File: config.mk
export PLATFORM = ihp-sg13g2
export DESIGN_NAME = control_unit
export DESIGN_NICKNAME = d
export VERILOG_FILES = /design/src/rtl/control_unit.sv
export SDC_FILE = /design/constraint.sdc
export NUM_CORES = 1
export LEC_CHECK = 0
export ABC_CLOCK_PERIOD_IN_PS = 1440
export BUFFER_PORTS_ARGS = -buffer_cell sg13g2_buf_2
export CAP_MARGIN = 20
export CORE_UTILIZATION = 45
export DETAILED_ROUTE_END_ITERATION = 8
export HOLD_SLACK_MARGIN = 0.1
export MAX_ROUTING_LAYER = Metal4
export PLACE_DENSITY = 0.86
export SLEW_MARGIN = 0
export SYNTH_ARGS = -nofsm -noshare
export SYNTH_HDL_FRONTEND = slang
export SYNTH_SLANG_ARGS = --single-unit
File: constraint.sdc
create_clock -name CLK100MHZ -period 1.44 [get_ports CLK100MHZ]
set_input_delay 0.288 -clock CLK100MHZ [delete_from_list [all_inputs] [get_ports CLK100MHZ]]
set_output_delay 0.288 -clock CLK100MHZ [all_outputs]
set_load 0.005 [all_outputs]
File: src/rtl/control_unit.sv
// Multi-cycle fetch/decode/execute sequencer: owns PC, IR and zero flag; drives all mb_*/dp_* strobes.
// Latency: ALU/LDI/ST/JMP/JZ/NOP = 2+MEM_WAIT cycles, LD = 4+2*MEM_WAIT cycles, from first FETCH cycle.
// Backpressure: none; memory is fixed-latency (MEM_WAIT read-wait cycles), start is the only handshake.
module control_unit #(
  parameter logic [7:0] PC_RESET = 8'h00,
  parameter int         MEM_WAIT = 1
) (
  input  logic        CLK100MHZ,
  input  logic        rst_n,
  input  logic        start,
  output logic        halted,
  output logic [7:0]  pc_out,
  output logic [15:0] ir_out,
  output logic        mb_sel,
  output logic [7:0]  mb_pc_addr,
  output logic [7:0]  mb_cu_addr,
  output logic        mb_mem_read,
  output logic        mb_mem_write,
  input  logic [15:0] mb_data_out,
  output logic [7:0]  dp_imm,
  output logic [1:0]  dp_sel,
  output logic [3:0]  dp_write_addr,
  output logic        dp_write,
  output logic [3:0]  dp_a_addr,
  output logic        dp_a_read,
  output logic [3:0]  dp_b_addr,
  output logic        dp_b_read,
  output logic [3:0]  dp_alu_sel,
  input  logic        dp_zf_flag
);

  typedef enum logic [2:0] {
    S_IDLE  = 3'd0,
    S_FETCH = 3'd1,
    S_EXEC  = 3'd2,
    S_MREAD = 3'd3,
    S_WB    = 3'd4,
    S_HALT  = 3'd5
  } state_t;

  // Wait counter compares against the last read-wait cycle index.
  localparam logic [1:0] LP_WAIT = 2'(MEM_WAIT);

  state_t      r_state;
  logic [7:0]  r_pc;
  logic [15:0] r_ir;
  logic        r_zq;
  logic [1:0]  r_wait;

  logic [3:0]  w_op;
  logic [3:0]  w_rd;
  logic [3:0]  w_rs1;
  logic [3:0]  w_rs2;
  logic [7:0]  w_imm;
  logic        w_is_alu;
  logic        w_wait_done;

  assign w_op        = r_ir[15:12];
  assign w_rd        = r_ir[11:8];
  assign w_rs1       = r_ir[7:4];
  assign w_rs2       = r_ir[3:0];
  assign w_imm       = r_ir[7:0];
  assign w_is_alu    = (w_op >= 4'h4) && (w_op <= 4'hB);
  assign w_wait_done = (r_wait == LP_WAIT);

  // Sequencer state, PC, IR and latched zero flag.
  always_ff @(posedge CLK100MHZ or negedge rst_n) begin
    if (!rst_n) begin
      r_state <= S_IDLE;
      r_pc    <= PC_RESET;
      r_ir    <= 16'h0000;
      r_zq    <= 1'b0;
      r_wait  <= 2'd0;
    end else begin
      case (r_state)
        S_IDLE: begin
          if (start) r_state <= S_FETCH;
        end
        S_FETCH: begin
          if (w_wait_done) begin
            r_ir    <= mb_data_out;
            r_pc    <= r_pc + 8'd1;
            r_wait  <= 2'd0;
            r_state <= S_EXEC;
          end else begin
            r_wait <= r_wait + 2'd1;
          end
        end
        S_EXEC: begin
          case (w_op)
            4'h2: r_state <= S_MREAD;
            4'hC: begin
              if (r_zq) r_pc <= w_imm;
              r_state <= S_FETCH;
            end
            4'hD: begin
              r_pc    <= w_imm;
              r_state <= S_FETCH;
            end
            4'hF: r_state <= S_HALT;
            default: begin
              // Only ALU ops refresh the zero flag; loads and immediates leave it alone.
              if (w_is_alu) r_zq <= dp_zf_flag;
              r_state <= S_FETCH;
            end
          endcase
        end
        S_MREAD: begin
          if (w_wait_done) begin
            r_wait  <= 2'd0;
            r_state <= S_WB;
          end else begin
            r_wait <= r_wait + 2'd1;
          end
        end
        S_WB:    r_state <= S_FETCH;
        S_HALT:  r_state <= S_HALT;
        default: r_state <= S_IDLE;
      endcase
    end
  end

  assign pc_out        = r_pc;
  assign ir_out        = r_ir;
  assign mb_pc_addr    = r_pc;
  assign mb_cu_addr    = w_imm;
  assign dp_imm        = w_imm;
  assign dp_write_addr = w_rd;

  // Strobe decode from state and IR; decoding combinationally lets reset kill a write in the same cycle.
  always_comb begin
    halted       = 1'b0;
    mb_sel       = 1'b0;
    mb_mem_read  = 1'b0;
    mb_mem_write = 1'b0;
    dp_sel       = 2'd0;
    dp_write     = 1'b0;
    dp_a_addr    = 4'd0;
    dp_a_read    = 1'b0;
    dp_b_addr    = 4'd0;
    dp_b_read    = 1'b0;
    dp_alu_sel   = 4'd0;
    case (r_state)
      S_FETCH: begin
        mb_mem_read = 1'b1;
      end
      S_EXEC: begin
        if (w_is_alu) begin
          dp_a_addr  = w_rs1;
          dp_a_read  = 1'b1;
          dp_b_addr  = w_rs2;
          dp_b_read  = 1'b1;
          dp_alu_sel = w_op - 4'd4;
          dp_write   = 1'b1;
        end else if (w_op == 4'h1) begin
          dp_sel   = 2'd2;
          dp_write = 1'b1;
        end else if (w_op == 4'h3) begin
          dp_a_addr    = w_rd;
          dp_a_read    = 1'b1;
          mb_sel       = 1'b1;
          mb_mem_write = 1'b1;
        end
      end
      S_MREAD: begin
        mb_sel      = 1'b1;
        mb_mem_read = 1'b1;
      end
      S_WB: begin
        dp_sel   = 2'd1;
        dp_write = 1'b1;
      end
      S_HALT: begin
        halted = 1'b1;
      end
      default: ;
    endcase
  end

endmodule

==> results of run 1 <==
placed cells by master, fill, tap and decap left out, drive strengths merged, types with 4 or more instances in the layout:
master and n:
nor3 4, buf 129, nand3b 6, nand2 8, nor2 6, o21ai 19, inv 15, mux2 15
a22oi 11, and2 13, dfrbpq 30, or2 4, a21o 11, a21oi 5
worst max-delay path, cell delays in order (launching register included):
cell and delay, ns:
dfrbpq_2 0.22, or2_1 0.14, nor3_2 0.12, buf_8 0.11, buf_2 0.09, and2_1 0.10
buf_2 0.07
worst paths after layout:
| path | from | to |
|---|---|---|
| min in group asynchronous | rst_n | ir_out[8] |
| max | r_state[0] | dp_b_addr[1] |
| max reg2reg | r_state[2] | mb_pc_addr[0] |
| min | mb_data_out[15] | ir_out[15] |
| max in group asynchronous | rst_n | ir_out[2] |
| min reg2reg | r_wait[1] | r_wait[1] |
power breakdown:
part	internal, mW	switching (mW)
Clock	0.232	0.189
Combinational	0.977	0.839
Sequential	1.70	0.320
Total	2.91	1.35
cell families (layout without fill, tap and decap cells):
| group | Yosys count | in the layout | share of synthesized area [%] |
|---|---|---|---|
| other | 1 | 1 | 0.2218 |
| DFF | 30 | 30 | 44.91 |
| AOI/OAI and AO/OA | 48 | 48 | 15.45 |
| and+or+nand+nor | 60 | 60 | 18.63 |
| buffers and inverters | 52 | 144 | 11.59 |
| muxes | 15 | 15 | 8.316 |
| xor gates and xnor gates | 2 | 2 | 0.8870 |
Yosys cell counts (all sizes together), types with 4 or more instances:
library cell	count	area, µm²
buf	39	306.6
dfrbpq	30	1470
o21ai	19	172.4
mux2	15	272.2
and2	13	117.9
inv	13	72.58
a21o	11	139.7
a22oi	11	119.3
nand2	8	61.69
nand3b	6	76.20
nor2	6	50.80
a21oi	5	45.36
nor3	4	50.80
or2	4	36.29
timing repair:
| action | CTS | global route |
|---|---|---|
| pin swaps | 3 | 3 |
| resized for setup | 1 | 5 |
| setup endpoints to repair | 12 | 14 |
| setup buffers | 7 | 2 |
sequential cells by signal (all words and copies together), names as in the netlist:
signal      flops
r_state         3
mb_pc_addr      8
ir_out         16
r_wait          2
r_zq            1
cell type report:
type                       instances  area (µm²)
clock inverter                     2       10.89
timing repair buffer             120        1076
multi-input combinational        125        1417
fill                             383        2876
tie                                1       7.258
inverter                          13       72.58
sequential                        30        1475
clock buffer                       9       130.6
stage by stage:
stage                      TNS (ns)  std cells  power, mW  area [µm²]  setup WS, ns
after floorplan                   0        208      3.028        3273        0.2840
after global placement            0        280      3.729        3941        0.1791
after CTS                         0        298      4.234        4155       0.01344
after detailed placement          0        280      3.774        3941        0.1104
after global routing      -0.005316        300      4.531        4189     -0.005316
final                             0        300      4.256        4189       0.08174
layer usage:
| layer | GRT usage (%) | vias up |
|---|---|---|
| Metal1 | - | 905 |
| Metal2 | 19.04 | 796 |
| Metal3 | 11.34 | 56 |
| Metal4 | 0.09898 | 0 |
| Metal5 | - | - |
==> reports/results.ini, run 1 <==
[global_route]
grt_max_degree=9
grt_pass1_vias=1732
grt_pass1_wl_mm=11.72
grt_antenna_before_repair=0
grt_overflow=0
grtUsageTotal_pct=10.27

[sta]
slew_violations=0
rsz0062_at_grt=yes
fmax_ghz=0.7362
skew_ns=0.002127
worst_pin_slew_ns=0.2676
hold_viol=0
slew_headroom_pct=89.33
setup_violations=0
period_minus_slack_ns=1.358
drv_fanout=0
holdWs_ns=0.2335
post-route-period-util_pct=94.32

[routing]
vias=1757
wl_metal3_mm=3.385
drt-wirelength-per-cell_um=25.79
drt-initial-drc-count=122
drc_errors=0
totalWireLength_mm=7.737
highest_layer=Metal4
vias_per_cell=5.857
drt_pass1_iterations=4
ant_nets=0
wirelength_metal2_mm=4.066
wl_metal4_um=284

[clock_tree]
cts_buffers=9
holdBufCountCts=0
clockBufferDepth=2
cts_sinks=30
cts-root-buf=buf_4
h-tree-depth=3
clkTransAtPathRegs_ns=0.04
clk_latency_ns=0.21
tritoncts=built

[worst_setup_path]
crit_fanout=8
ff2ff_path_depth=6
path_class=reg2out
crit_required_ns=1.15
end_kind=primary output
cp_data_arrival_time_ns=1.07
r2r_setup_slack_ns=0.14
crit_path_start_kind=flop

[power_and_ir_drop]
ir_worst_vdd_v=0.006205
powerDensity_nw_per_um2=1016
p_leak_nw=206.9

[logic_synthesis]
yosysWarnings=1
synth_fp_nets=228
synthCells=208
ys_ff_latch=30
synth.avg_cell_area_um2=15.74
ys_seq_area_share_pct=44.91
synth_flop_cell=dfrbpq_1
synthesis.area_um2=3273
synth.distinct_cells=31

[floorplanning]
rows=22
dieArea_um2=14470
core-area_um2=7065
fp.dieW_um=120.3
ios=93
start_util_pct=46.33
tap-cell-count=0
die_h_um=120.3

[cells_and_area]
drive_above_1_share_pct=38.33
syn2layout_area_growth_pct=27.99
diodes=0
nNetsFinal=320
final_util_pct=59.30

[min_path]
min_path_cells=3
hp-class=in2reg

[placement]
globalplace.congestion=0.7325
dp_hpwl_mm=6.152
numPortBuffers=91

[status]
outcome=complete, no violations

[flow_run]
cap_violations=0

(Power assumes the default switching activity.)
==> run 2, diff against run 1 <==
--- a/config.mk
+++ b/config.mk
@@ -8,11 +8,11 @@
 export ABC_CLOCK_PERIOD_IN_PS = 1440
 export BUFFER_PORTS_ARGS = -buffer_cell sg13g2_buf_2
 export CAP_MARGIN = 20
-export CORE_UTILIZATION = 45
+export CORE_UTILIZATION = 49
 export DETAILED_ROUTE_END_ITERATION = 8
 export HOLD_SLACK_MARGIN = 0.1
 export MAX_ROUTING_LAYER = Metal4
-export PLACE_DENSITY = 0.86
+export PLACE_DENSITY = 0.92
 export SLEW_MARGIN = 0
 export SYNTH_ARGS = -nofsm -noshare
 export SYNTH_HDL_FRONTEND = slang
==> reports/results.ini, run 2 (same netlist as run 1, synthesis figures left out) <==
[clock_tree]
cts-root-buf=buf_4
cts_sinks=30  ; unchanged
tritoncts=built
clk_latency_ns=0.22  ; about the same
holdBufCountCts=0  ; unchanged
clkTransAtPathRegs_ns=0.04  ; about the same
cts_buffers=9  ; unchanged
clockBufferDepth=2  ; unchanged
h-tree-depth=3  ; unchanged

[power_and_ir_drop]
p_leak_nw=169.8  ; -18%
p_total_mw=4.362  ; +2.5%
ir_worst_vdd_v=0.01353  ; +120%
powerDensity_nw_per_um2=1024  ; +0.83%

[routing]
drc_errors=0  ; unchanged
drt_pass1_iterations=4  ; unchanged
wl_metal4_um=563  ; +98%
wirelength_metal2_mm=4.453  ; +9.5%
wl_metal3_mm=3.488  ; +3.0%
drt-initial-drc-count=146  ; +20%
drt-wirelength-per-cell_um=27.53  ; +6.7%
vias_per_cell=5.922  ; +1.1%
totalWireLength_mm=8.506  ; +9.9%
ant_nets=0  ; unchanged
vias=1830  ; +4.2%

[placement]
numPortBuffers=91  ; unchanged
globalplace.congestion=0.7341  ; +0.22%
place_inst=283  ; +1.1%
place_area_um2=3961  ; +0.51%
pre_cts_ws_ns=0.1750  ; +0.06462 ns
dp_hpwl_mm=6.396  ; +4.0%

[sta]
hold_viol=0  ; unchanged
drv_fanout=0  ; unchanged
worst_pin_slew_ns=0.2622  ; -0.005436 ns
post-route-period-util_pct=100.6  ; +6.3 points
holdWs_ns=0.2267  ; -0.006769 ns
slew_headroom_pct=89.54  ; +0.22 points
skew_ns=0.005886  ; +0.003759 ns
finalSetupTns_ns=-0.02199  ; -0.02199 ns
slew_violations=0  ; unchanged
rsz0062_at_grt=yes
fmax_ghz=0.6902  ; -6.3%
setup_slack_ns=-0.008816  ; -0.09056 ns
period_minus_slack_ns=1.449  ; +0.09056 ns
setup_violations=3  ; +3

[flow_run]
cap_violations=0  ; unchanged

[worst_setup_path]
crit_buf_inv=3  ; unchanged
ff2ff_path_depth=6  ; unchanged
r2r_end=mb_pc_addr[0]
cp_data_arrival_time_ns=1.16  ; +0.09 ns
end_kind=primary output
r2r_setup_slack_ns=0.20  ; +0.06 ns
path_cells=xnor2_1 -> nor3_2 -> buf_2 -> buf_1 -> or2_1 -> buf_2
slowest_delay_ns=0.20  ; -0.02 ns
critPathSlowestCell=dfrbpq_2
crit_path_frequent_cell=buf_2
crit_path_start_kind=flop
crit_required_ns=1.15  ; about the same
critPathLaunch=ir_out[15]
crit_family=buffers and inverters
crit_path_end=dp_a_read
path_class=reg2out
cp.depth=6  ; unchanged
crit_fanout=7  ; -1
rr_startpoint=r_state[1]

[cells_and_area]
largest_reg_flops=16  ; unchanged
fill_cells=301  ; -21%
final_area_um2=4258  ; +1.6%
stdcell_count=309  ; +3.0%
multi_input_area_um2=1424  ; +0.51%
nNetsFinal=329  ; +2.8%
register_area_um2=1477  ; +0.12%
most-common-layout-cells=96 x buf_2, 31 x buf_1, 26 x dfrbpq_1
drive_above_1_share_pct=38.51  ; +0.18 points
syn2layout_area_growth_pct=30.10
final_util_pct=66.13  ; +6.8 points
diodes=0  ; unchanged
mostFrequentLayoutCell=buf_2

[global_route]
use_metal4_pct=0.2806  ; +0.18 points
busiest_layer=Metal2
grt_overflow=0  ; unchanged
metal2_usage_pct=22.34  ; +3.3 points
grt_pass1_wl_mm=12.41  ; +5.8%
use_metal3_pct=12.18  ; +0.84 points
grt_pass1_vias=1793  ; +3.5%
grt_max_degree=9  ; unchanged
grt_antenna_before_repair=0  ; unchanged
grtUsageTotal_pct=11.66  ; +1.4 points

[floorplanning]
dieArea_um2=13630  ; -5.8%
die_h_um=116.7  ; -3.0%
ios=93  ; unchanged
core-area_um2=6439  ; -8.9%
rows=21  ; -4.5%
fp.dieW_um=116.7  ; -3.0%
tap-cell-count=0  ; unchanged
start_util_pct=50.83  ; +4.5 points

[status]
outcome=finished, violations left
violations=negative setup slack

[min_path]
hp-class=in2reg

run 2: worst min-delay path by stage:
stage	start	endpoint	slack [ns]	cells past startpoint
global placement	r_wait[1]	r_wait[1]	0.27	2
global route	mb_data_out[0]	ir_out[0]	0.22	3
CTS	mb_data_out[0]	ir_out[0]	0.22	3
detailed placement	r_wait[1]	r_wait[1]	0.27	2
finish	mb_data_out[0]	ir_out[0]	0.23	3
floorplan	r_wait[1]	r_wait[1]	0.25	2
run 2: worst register-to-register path, stage by stage, from the launching register on:
cell	delay [ns]
dfrbpq_1	0.24
buf_1	0.15
nor2b_1	0.17
nand4_1	0.16
buf_1	0.15
a221oi_1	0.15
or3_1	0.10
run 2: where the power goes:
group | switching [mW] | internal, mW | total [mW]
Combinational | 0.910 | 1.00 | 1.91
Sequential | 0.318 | 1.70 | 2.02
Clock | 0.201 | 0.232 | 0.433
run 2: cell type report:
cell class                 instances  area share (%)
clock inverter                     2          0.2556
inverter                          13           1.747
tie                                1          0.1704
sequential                        30           34.68
multi-input combinational        125           33.45
timing repair buffer             129           26.63
clock buffer                       9           3.068
run 2: metal layers:
metal | part of all wire [%] | up-vias
Metal2 | 52 | 817
Metal3 | 41 | 95
Metal1 | - | 918
Metal5 | 0 | -
Metal4 | 6.6 | 0
run 2: what timing repair did:
item / in CTS / in global routing
setup endpoints to repair: 8 / 14
gates resized for setup: 4 / 7
endpoints found under the hold margin: 0 / 0
pin swaps: 1 / 5
setup buffers: 3 / 12
==> run 3, diff against run 2 <==
--- a/config.mk
+++ b/config.mk
@@ -13,6 +13,7 @@
 export HOLD_SLACK_MARGIN = 0.1
 export MAX_ROUTING_LAYER = Metal4
 export PLACE_DENSITY = 0.92
+export SETUP_SLACK_MARGIN = 0.15
 export SLEW_MARGIN = 0
 export SYNTH_ARGS = -nofsm -noshare
 export SYNTH_HDL_FRONTEND = slang
==> reports/results.ini, run 3 (same netlist as run 1, synthesis figures left out) <==
[status]
outcome=finished, violations left
violations=negative setup slack

[global_route]
grt_overflow=0  ; unchanged
grtUsageTotal_pct=12.63  ; +0.97 points
grt_max_degree=9  ; unchanged
grt_pass1_wl_mm=13.42  ; +8.2%
grt_antenna_before_repair=0  ; unchanged
grt_pass1_vias=1898  ; +5.9%

[routing]
wl_metal4_mm=1.082  ; +92%
drt_pass1_iterations=4  ; unchanged
drt-initial-drc-count=202  ; +38%
ant_nets=0  ; unchanged
drc_errors=0  ; unchanged
wirelength_metal2_mm=4.843  ; +8.8%
totalWireLength_mm=9.735  ; +14%
vias=2040  ; +11%
vias_per_cell=6.163  ; +4.1%
drt-wirelength-per-cell_um=29.41  ; +6.8%
wl_metal3_mm=3.809  ; +9.2%

[worst_setup_path]
crit_family=buffers and inverters
crit_path_frequent_cell=buf_2
slowest_delay_ns=0.22  ; +0.02 ns
cp_data_arrival_time_ns=1.16  ; about the same
path_class=reg2out
crit_buf_inv=3  ; unchanged
crit_path_start_kind=flop
crit_required_ns=1.15  ; about the same
crit_fanout=7  ; unchanged
critPathSlowestCell=dfrbpq_2
path_cells=xnor2_1 -> nor3_2 -> buf_2 -> buf_8 -> and2_1 -> a21o_1 -> buf_2
end_kind=primary output

[clock_tree]
cts_sinks=30  ; unchanged
h-tree-depth=3  ; unchanged
clk_latency_ns=0.22  ; about the same
clockBufferDepth=2  ; unchanged
cts_buffers=9  ; unchanged
tritoncts=built
clkTransAtPathRegs_ns=0.04  ; about the same
cts-root-buf=buf_4

[cells_and_area]
fill_cells=274  ; -9.0%
most-common-layout-cells=104 x buf_2, 40 x buf_1, 23 x dfrbpq_1
final_util_pct=70.27  ; +4.1 points
nNetsFinal=351  ; +6.7%
syn2layout_area_growth_pct=38.25
diodes=0  ; unchanged
largest_reg_flops=16  ; unchanged
drive_above_1_share_pct=42.60  ; +4.1 points
mostFrequentLayoutCell=buf_2
final_area_um2=4525  ; +6.3%

[power_and_ir_drop]
pwr-share-seq_pct=43.8  ; -2.5 points
combPwrFrac_pct=46.8  ; +3.0 points
switching_share_pct=33.56  ; +0.82 points
p_int_mw=3.093  ; +5.4%
p_leak_nw=160.7  ; -5.4%
p_clk_share_pct=9.4  ; -0.5 points
powerDensity_nw_per_um2=1029  ; +0.42%
ir_worst_vdd_v=0.01552  ; +15%
power.switching_mw=1.562  ; +9.4%

[sta]
period_minus_slack_ns=1.447  ; -0.002278 ns
setup_slack_ns=-0.006539  ; +0.002278 ns
slew_violations=0  ; unchanged
setup_violations=1  ; -2
hold_viol=0  ; unchanged
skew_ns=0.005524  ; -0.0003623 ns
post-route-period-util_pct=100.5  ; -0.16 points
rsz0062_at_grt=yes
slew_headroom_pct=92.11  ; +2.6 points
drv_fanout=0  ; unchanged
fmax_ghz=0.6913  ; +0.16%
worst_pin_slew_ns=0.1978  ; -0.06446 ns

[floorplanning]
die_h_um=116.7  ; unchanged
rows=21  ; unchanged
core-area_um2=6439  ; unchanged
dieArea_um2=13630  ; unchanged
tap-cell-count=0  ; unchanged
start_util_pct=50.83  ; unchanged
ios=93  ; unchanged
fp.dieW_um=116.7  ; unchanged

[min_path]
hp-class=in2reg

[placement]
numPortBuffers=91  ; unchanged
pre_cts_ws_ns=0.1750  ; unchanged
place_area_um2=3961  ; unchanged
dp_hpwl_mm=6.396  ; unchanged
globalplace.congestion=0.7341  ; unchanged

[flow_run]
cap_violations=0  ; unchanged

==> run 3: cell count changes in the layout (fill, tap and decap cells not counted), moves of 2 or more <==
cell      change
buf_4         +2
buf_2         +8
buf_8         +3
dfrbpq_1      -3
dfrbpq_2      +3
buf_1         +9
==> run 3: final timing paths <==
kind,start,end,slack (ns),cells after the start
max,ir_out[15],dp_a_addr[2],-0.007,7
min,mb_data_out[0],ir_out[0],0.22,3
max reg2reg,r_state[2],mb_pc_addr[7],0.17,9
min reg2reg,r_wait[1],r_wait[1],0.31,2
max in group asynchronous,rst_n,mb_pc_addr[1],0.86,2
min in group asynchronous,rst_n,ir_out[8],0.31,1
==> run 3: power groups by stage <==
stage | Combinational (mW) | Clock (mW) | Sequential (mW)
after detailed placement | 1.77 | 0 | 2.03
after global placement | 1.74 | 0 | 2.00
after floorplan | 1.09 | 0 | 1.94
final | 2.18 | 0.437 | 2.04
after global routing | 2.35 | 0.480 | 2.09
after CTS | 1.91 | 0.436 | 2.01
==> run 3: cell type report <==
type	instances	area [µm²]	share of cell area (%)
Clock buffer	9	130.6	2.887
Sequential cell	30	1482	32.76
Multi-Input combinational cell	125	1446	31.96
Clock inverter	2	10.89	0.2406
Tie cell	1	7.258	0.1604
Inverter	13	76.20	1.684
Timing Repair Buffer	151	1372	30.31
==> run 3: routing by layer <==
layer | track usage (%) | up-vias | part of all wire (%)
Metal1 | - | 958 | -
Metal2 | 24.87 | 917 | 50
Metal3 | 12.56 | 165 | 39
Metal4 | 0.4911 | 0 | 11
Metal5 | - | - | 0
==> run 3: repair_timing <==
item	CTS	global route
gates cloned	0	0
hold buffers	0	0
pin swaps	5	7
endpoints found under the setup margin	16	40
gates resized for setup	13	21
setup buffers	18	19
==> run 3: worst reg2reg max path, delay by kind of cell (launching register included) <==
family                 cells  stage delay (ns)
AO/OA/AOI/OAI              2             0.19
buffers and inverters      5             0.51
flip-flops                 1             0.20
AND/OR/NAND/NOR            2             0.24
==> run 3: per-stage QoR <==
step | hold slack, ns | TNS, ns | cells | power, mW
final | 0.2201 | -0.006539 | 331 | 4.655
after global routing | 0.2120 | -0.3731 | 331 | 4.920
after CTS | 0.2168 | 0 | 312 | 4.354
after detailed placement | 0.2708 | 0 | 283 | 3.804
after global placement | 0.2690 | 0 | 283 | 3.737
after floorplan | 0.2533 | 0 | 208 | 3.028
